## src/rtl/k2_run_controller.sv

```systemverilog
// K2 run controller: owns the program store, loads it from a valid/ready stream and
// sequences the core through run/step/halt. Optional breakpoint logic: K2_RUN_CTRL_BREAKPOINT_EN.
module k2_run_controller #(
  parameter int ADDR_W   = 4,
  parameter int INSTR_W  = 8,
  parameter int BUDGET_W = 16
) (
  input  logic                clk,
  input  logic                rst,
  input  logic                load_valid,
  output logic                load_ready,
  input  logic [INSTR_W-1:0]  load_data,
  input  logic                load_last,
  input  logic                cmd_valid,
  output logic                cmd_ready,
  input  logic [1:0]          cmd_op,
  input  logic [BUDGET_W-1:0] run_budget,
  input  logic [ADDR_W-1:0]   pc_i,
  output logic [INSTR_W-1:0]  instr_o,
  output logic                core_rst,
  output logic                core_en,
  output logic [2:0]          state_o,
  output logic                done,
  output logic [BUDGET_W-1:0] cycle_cnt,
  output logic [ADDR_W:0]     load_count
`ifdef K2_RUN_CTRL_BREAKPOINT_EN
  ,
  input  logic                bp_valid,
  input  logic [ADDR_W-1:0]   bp_addr,
  output logic                bp_hit
`endif
);

  localparam int DEPTH = 1 << ADDR_W;
  localparam logic [1:0] OP_RUN = 2'd0, OP_STEP = 2'd1, OP_HALT = 2'd2, OP_CLEAR = 2'd3;

  typedef enum logic [2:0] {
    ST_IDLE   = 3'd0,
    ST_LOAD   = 3'd1,
    ST_READY  = 3'd2,
    ST_RUN    = 3'd3,
    ST_STEP   = 3'd4,
    ST_HALTED = 3'd5
  } state_e;

  state_e               state_q, state_d, st;
  logic [INSTR_W-1:0]   mem_q [DEPTH];
  logic [ADDR_W-1:0]    wr_ptr_q, wr_ptr_d;
  logic [ADDR_W:0]      lcnt_q, lcnt_d;
  logic [BUDGET_W-1:0]  cyc_q, cyc_d, bud_q, bud_d;
  logic                 done_q, done_d;
  logic                 mem_we, load_acc, cmd_acc, bp_stall;

  // Encodings outside the enum behave as IDLE.
  always_comb begin
    st = ST_IDLE;
    case (state_q)
      ST_IDLE, ST_LOAD, ST_READY, ST_RUN, ST_STEP, ST_HALTED: st = state_q;
      default: st = ST_IDLE;
    endcase
  end

`ifdef K2_RUN_CTRL_BREAKPOINT_EN
  logic resume_q;
  // Set only in the first RUN cycle after HALTED so a resume executes the breakpointed word.
  always_ff @(posedge clk) begin
    if (rst) resume_q <= 1'b0;
    else     resume_q <= (st == ST_HALTED) && cmd_acc && (cmd_op == OP_RUN);
  end
  assign bp_stall = (st == ST_RUN) && bp_valid && (pc_i == bp_addr) && !resume_q;
  assign bp_hit   = bp_stall;
`else
  assign bp_stall = 1'b0;
`endif

  assign load_ready = (st == ST_IDLE) || (st == ST_LOAD);
  assign cmd_ready  = (st == ST_READY) || (st == ST_RUN) || (st == ST_HALTED);
  assign core_rst   = (st == ST_IDLE) || (st == ST_LOAD) || (st == ST_READY);
  assign core_en    = (st == ST_STEP) || ((st == ST_RUN) && !bp_stall);
  assign load_acc   = load_valid && load_ready;
  assign cmd_acc    = cmd_valid && cmd_ready;

  assign instr_o    = mem_q[pc_i];
  assign state_o    = st;
  assign done       = done_q;
  assign cycle_cnt  = cyc_q;
  assign load_count = lcnt_q;

  always_comb begin
    state_d  = st;
    wr_ptr_d = wr_ptr_q;
    lcnt_d   = lcnt_q;
    cyc_d    = cyc_q;
    bud_d    = bud_q;
    done_d   = 1'b0;
    mem_we   = 1'b0;
    if (core_en && (cyc_q != '1)) cyc_d = cyc_q + 1'b1;
    case (st)
      ST_IDLE, ST_LOAD: begin
        if (load_acc) begin
          mem_we   = 1'b1;
          wr_ptr_d = wr_ptr_q + 1'b1;
          lcnt_d   = lcnt_q + 1'b1;
          state_d  = (load_last || (wr_ptr_q == '1)) ? ST_READY : ST_LOAD;
        end
      end
      ST_READY: begin
        if (cmd_acc) begin
          case (cmd_op)
            OP_RUN:   begin state_d = ST_RUN;  bud_d = run_budget; cyc_d = '0; end
            OP_STEP:  begin state_d = ST_STEP; cyc_d = '0; end
            OP_CLEAR: begin state_d = ST_IDLE; wr_ptr_d = '0; lcnt_d = '0; end
            default:  ;
          endcase
        end
      end
      ST_RUN: begin
        if (core_en && (bud_q != '0)) begin
          bud_d = bud_q - 1'b1;
          if (bud_q == BUDGET_W'(1)) begin
            state_d = ST_HALTED;
            done_d  = 1'b1;
          end
        end
        if (bp_stall) state_d = ST_HALTED;
        if (cmd_acc && (cmd_op == OP_HALT)) state_d = ST_HALTED;
        if (cmd_acc && (cmd_op == OP_CLEAR)) begin
          state_d  = ST_IDLE;
          wr_ptr_d = '0;
          lcnt_d   = '0;
          done_d   = 1'b0;
        end
      end
      ST_STEP: state_d = ST_HALTED;
      ST_HALTED: begin
        if (cmd_acc) begin
          case (cmd_op)
            OP_RUN:   begin state_d = ST_RUN; bud_d = run_budget; end
            OP_STEP:  state_d = ST_STEP;
            OP_CLEAR: begin state_d = ST_IDLE; wr_ptr_d = '0; lcnt_d = '0; end
            default:  ;
          endcase
        end
      end
      default: ;
    endcase
  end

  always_ff @(posedge clk) begin
    if (rst) begin
      state_q  <= ST_IDLE;
      wr_ptr_q <= '0;
      lcnt_q   <= '0;
      cyc_q    <= '0;
      bud_q    <= '0;
      done_q   <= 1'b0;
      for (int i = 0; i < DEPTH; i++) mem_q[i] <= '0;
    end else begin
      state_q  <= state_d;
      wr_ptr_q <= wr_ptr_d;
      lcnt_q   <= lcnt_d;
      cyc_q    <= cyc_d;
      bud_q    <= bud_d;
      done_q   <= done_d;
      if (mem_we) mem_q[wr_ptr_q] <= load_data;
    end
  end

endmodule

```

## config.mk

```make
export PLATFORM = ihp-sg13g2
export DESIGN_NAME = k2_run_controller
export DESIGN_NICKNAME = d
export VERILOG_FILES = /design/src/rtl/k2_run_controller.sv
export SDC_FILE = /design/constraint.sdc
export NUM_CORES = 1
export LEC_CHECK = 0
export ABC_AREA = 1
export BUFFER_PORTS_ARGS = -buffer_cell sg13g2_buf_2
export CELL_PAD_IN_SITES_DETAIL_PLACEMENT = 1
export CELL_PAD_IN_SITES_GLOBAL_PLACEMENT = 1
export CORE_MARGIN = 20
export CORE_UTILIZATION = 43
export DETAILED_ROUTE_END_ITERATION = 8
export PLACE_DENSITY_LB_ADDON = 0.1
export SLEW_MARGIN = 10
export SYNTH_ARGS = -nofsm -noshare
export SYNTH_HDL_FRONTEND = slang
export SYNTH_SLANG_ARGS = --single-unit
```

## constraint.sdc

```tcl
create_clock -name clk -period 1.2 [get_ports clk]
set_input_delay 0.24 -clock clk [delete_from_list [all_inputs] [get_ports clk]]
set_output_delay 0.24 -clock clk [all_outputs]
set_load 0.01 [all_outputs]
```

==> results.yml <==
cells_and_area:
  final_common_cell: "o21ai_1"
  final_cell_mix: "201 x o21ai_1, 173 x tiehi, 156 x dfrbpq_1, 140 x nand2_1, 130 x buf_1"
  diodes: 0
  final_core_util_pct: 63.67
  area_growth_syn_to_layout_pct: 43.71
  final_area_mm2: 0.02339
  fin_nets: 1647
  layout-drive-gt1-share_pct: 30.81
  instances_no_fill: 1623
global_route:
  grt_max_degree: 17
  gr-total-overflow: 0
  grt_pass1_wl_um: 65750
  track_usage_pct: 10.31
  grt_pass1_vias: 9522
  antenna_found_initial: 0
worst_setup_path:
  critical_path_required_ps: 960
  path_delay_family: "simple AND/OR/NAND/NOR gates"
  cp.arrival_ps: 1290
  crit_chain: "inv_1, o21ai_1, nand3_1, and2_1, a22oi_1, buf_2"
  cp_slowest_stage_delay_ps: 210
  timing.critical_path.buf_inv: 2
  worstSetupEndpointType: "output pin"
  critPathSlowestCell: "nand3_1"
  startpoint_type: "register"
  worstPathMaxFanout: 2
  path_class: "reg2out"
cts:
  cts.clk_slew.worst_paths_ps: 30
  hold_buffers: 0
  cts_tree: "built"
  numClockSinks: 173
  clk_path_buf_depth: 3
  clk_latency_ps: 380
  numCtsBuffers: 49
  cts_root_buf: "buf_8"
  cts_max_level: 5
sta:
  min_period_ps: 1527
  drv_fanout: 1
  fmax_mhz: 655.1
  finalHoldViolCount: 0
  slew_headroom_pct: 88.67
  fin_worst_skew_ps: 8.078
  hold_slack_ps: 137.8
  fin_crit_sh_pct: 127.2
  tightest_slew_ps: 284.2
  finalSetupViolations: 181
  fin_ws_ps: -326.5
  rsz0062_at_grt: "yes"
  final_max_slew_viol_count: 0
run_status:
  status: "finished, violations left"
  failed_checks: "fanout limit, setup timing"
die:
  die_h_um: 234.6
  taps: 0
  fp.dieW_um: 234.6
  rows: 50
  io_pins: 72
  coreArea_mm2: 0.03674
  dieArea_mm2: 0.05502
  start_util_pct: 44.31
synth:
  synth_cells: 1113
  synth-xor-area-share_pct: 0.6242
  yosysTopAreaCell: "dfrbpq_1"
  synthTopCellsByArea: "dfrbpq_1 52%, o21ai_1 11%, nand2_1 10%, nand3_1 4.5%, a21oi_1 4.3%"
  syn_area_mm2: 0.01628
  ys_types: 28
  yosys.area.top_type_share_pct: 52.06
  yosysSeqAreaShare_pct: 52.06
  yosysWarnings: 1
  syn_area_per_cell_um2: 14.63
  synth_compound_area_share_pct: 17.20
  synth_mux_area_share_pct: 0
  synthFlopType: "dfrbpq_1"
  ys_seq_elements: 173
  yosys.area_share.simple_pct: 24.08
  synth_comb_area_leader: "simple AND/OR/NAND/NOR gates"
power:
  swShare_pct: 18.59
  power_switching_uw: 2864
  power.share.combinational_pct: 9.1
  power.total_uw: 15410
  p_leak_uw: 0.8179
  pwr-share-seq_pct: 52.0
  peakVddDrop_uv: 12190
  pwr-share-clk_pct: 38.9
  p_int_uw: 12540
  powerDensity_mw_per_mm2: 658.6
placement:
  hpwlAfterDp_um: 30290
  routabilityCongestion: 0.4881
  io_buffers: 71
  placed_area_mm2: 0.01982
  place_inst: 1489
flow_run:
  drv_cap: 0
detailed_routing:
  vias_per_cell: 5.542
  drt_wl_total_um: 44010
  wl_per_cell_um: 27.12
  vias: 8995
  dr.pass1.iters: 5
  postRouteAntennaNets: 0
  dr.first_iter.drc_count: 425
  drc: 0
hold_path:
  min_path_type: "in2reg"
cells in the mapped netlist, types with 4 or more instances:
cell	count
nor3_1	22
nor2_1	56
xor2_1	4
buf_2	6
and2_1	9
nand3_1	81
nand2_1	230
nor2_2	5
buf_1	45
inv_1	98
nor2b_1	19
a21oi_1	77
nand2_2	25
nand4_1	8
o21ai_1	201
a21oi_2	16
dfrbpq_1	173
nand2b_1	21
metal layers:
metal	routed length [µm]	GRT usage (%)
Metal3	18360	15.94
Metal2	24720	26.22
Metal5	0	0
Metal4	928	0.2072
registers in the layout, indices dropped and copies added (netlist names):
| register | flops |
|---|---|
| done | 1 |
| wr_ptr_q | 4 |
| bud_q | 16 |
| load_count | 5 |
| state_q | 3 |
| mem_q | 128 |
| cycle_cnt | 16 |
area by class of cell:
type	instances	area, µm²
clock buffer	49	1504
fill	2486	13350
clock inverter	13	70.76
inverter	100	616.9
timing repair buffer	330	3912
tie	173	1256
sequential	173	8506
multi-input combinational	785	7530
power by group through the flow:
stage	Clock [µW]	Sequential, µW	Combinational, µW
floorplan	0	8060	603
finish	5990	8020	1400
global route	6300	8020	1520
CTS	6020	8010	1240
detailed placement	0	8080	1110
global placement	0	8070	1090
tightest hold or removal path: stages:
cell and delay [ps]:
buf_2 60, nand2_1 40, nand3_1 70, nor2b_1 80
through the flow:
stage	TNS, ps	setup slack [ps]
finish	-18070	-326.5
global route	-35520	-456.8
CTS	-3995	-273.1
detailed placement	-15730	-194.9
global placement	-9753	-198.6
floorplan	-164.0	-22.88
logic make-up (layout without fill, tap and decap cells):
logic type	after synthesis	count (layout)
other cells	1	173
simple gates	480	480
buf+inv	154	492
flops	173	173
compound gates	298	298
xor+xnor	7	7
worst paths after layout:
| path | startpoint | to | slack, ps | cells past startpoint |
|---|---|---|---|---|
| worst max-delay path | mem_q[10][3]$_SDFFCE_PN0P_ | instr_o[3] | -330 | 6 |
| worst min-delay path | run_budget[12] | bud_q[12]$_SDFFE_PP0P_ | 140 | 4 |
| worst max register to register | state_q[2]$_SDFF_PP0_ | bud_q[5]$_SDFFE_PP0P_ | -200 | 12 |
| worst min register to register | mem_q[12][0]$_SDFFCE_PN0P_ | mem_q[12][0]$_SDFFCE_PN0P_ | 290 | 2 |
repair_timing:
| action | CTS | global route |
|---|---|---|
| setup buffers | 49 | 35 |
| gates resized for setup | 146 | 130 |
| setup endpoints to repair | 184 | 188 |
| pin swaps | 59 | 40 |
Power figures use the tool's default switching activity.
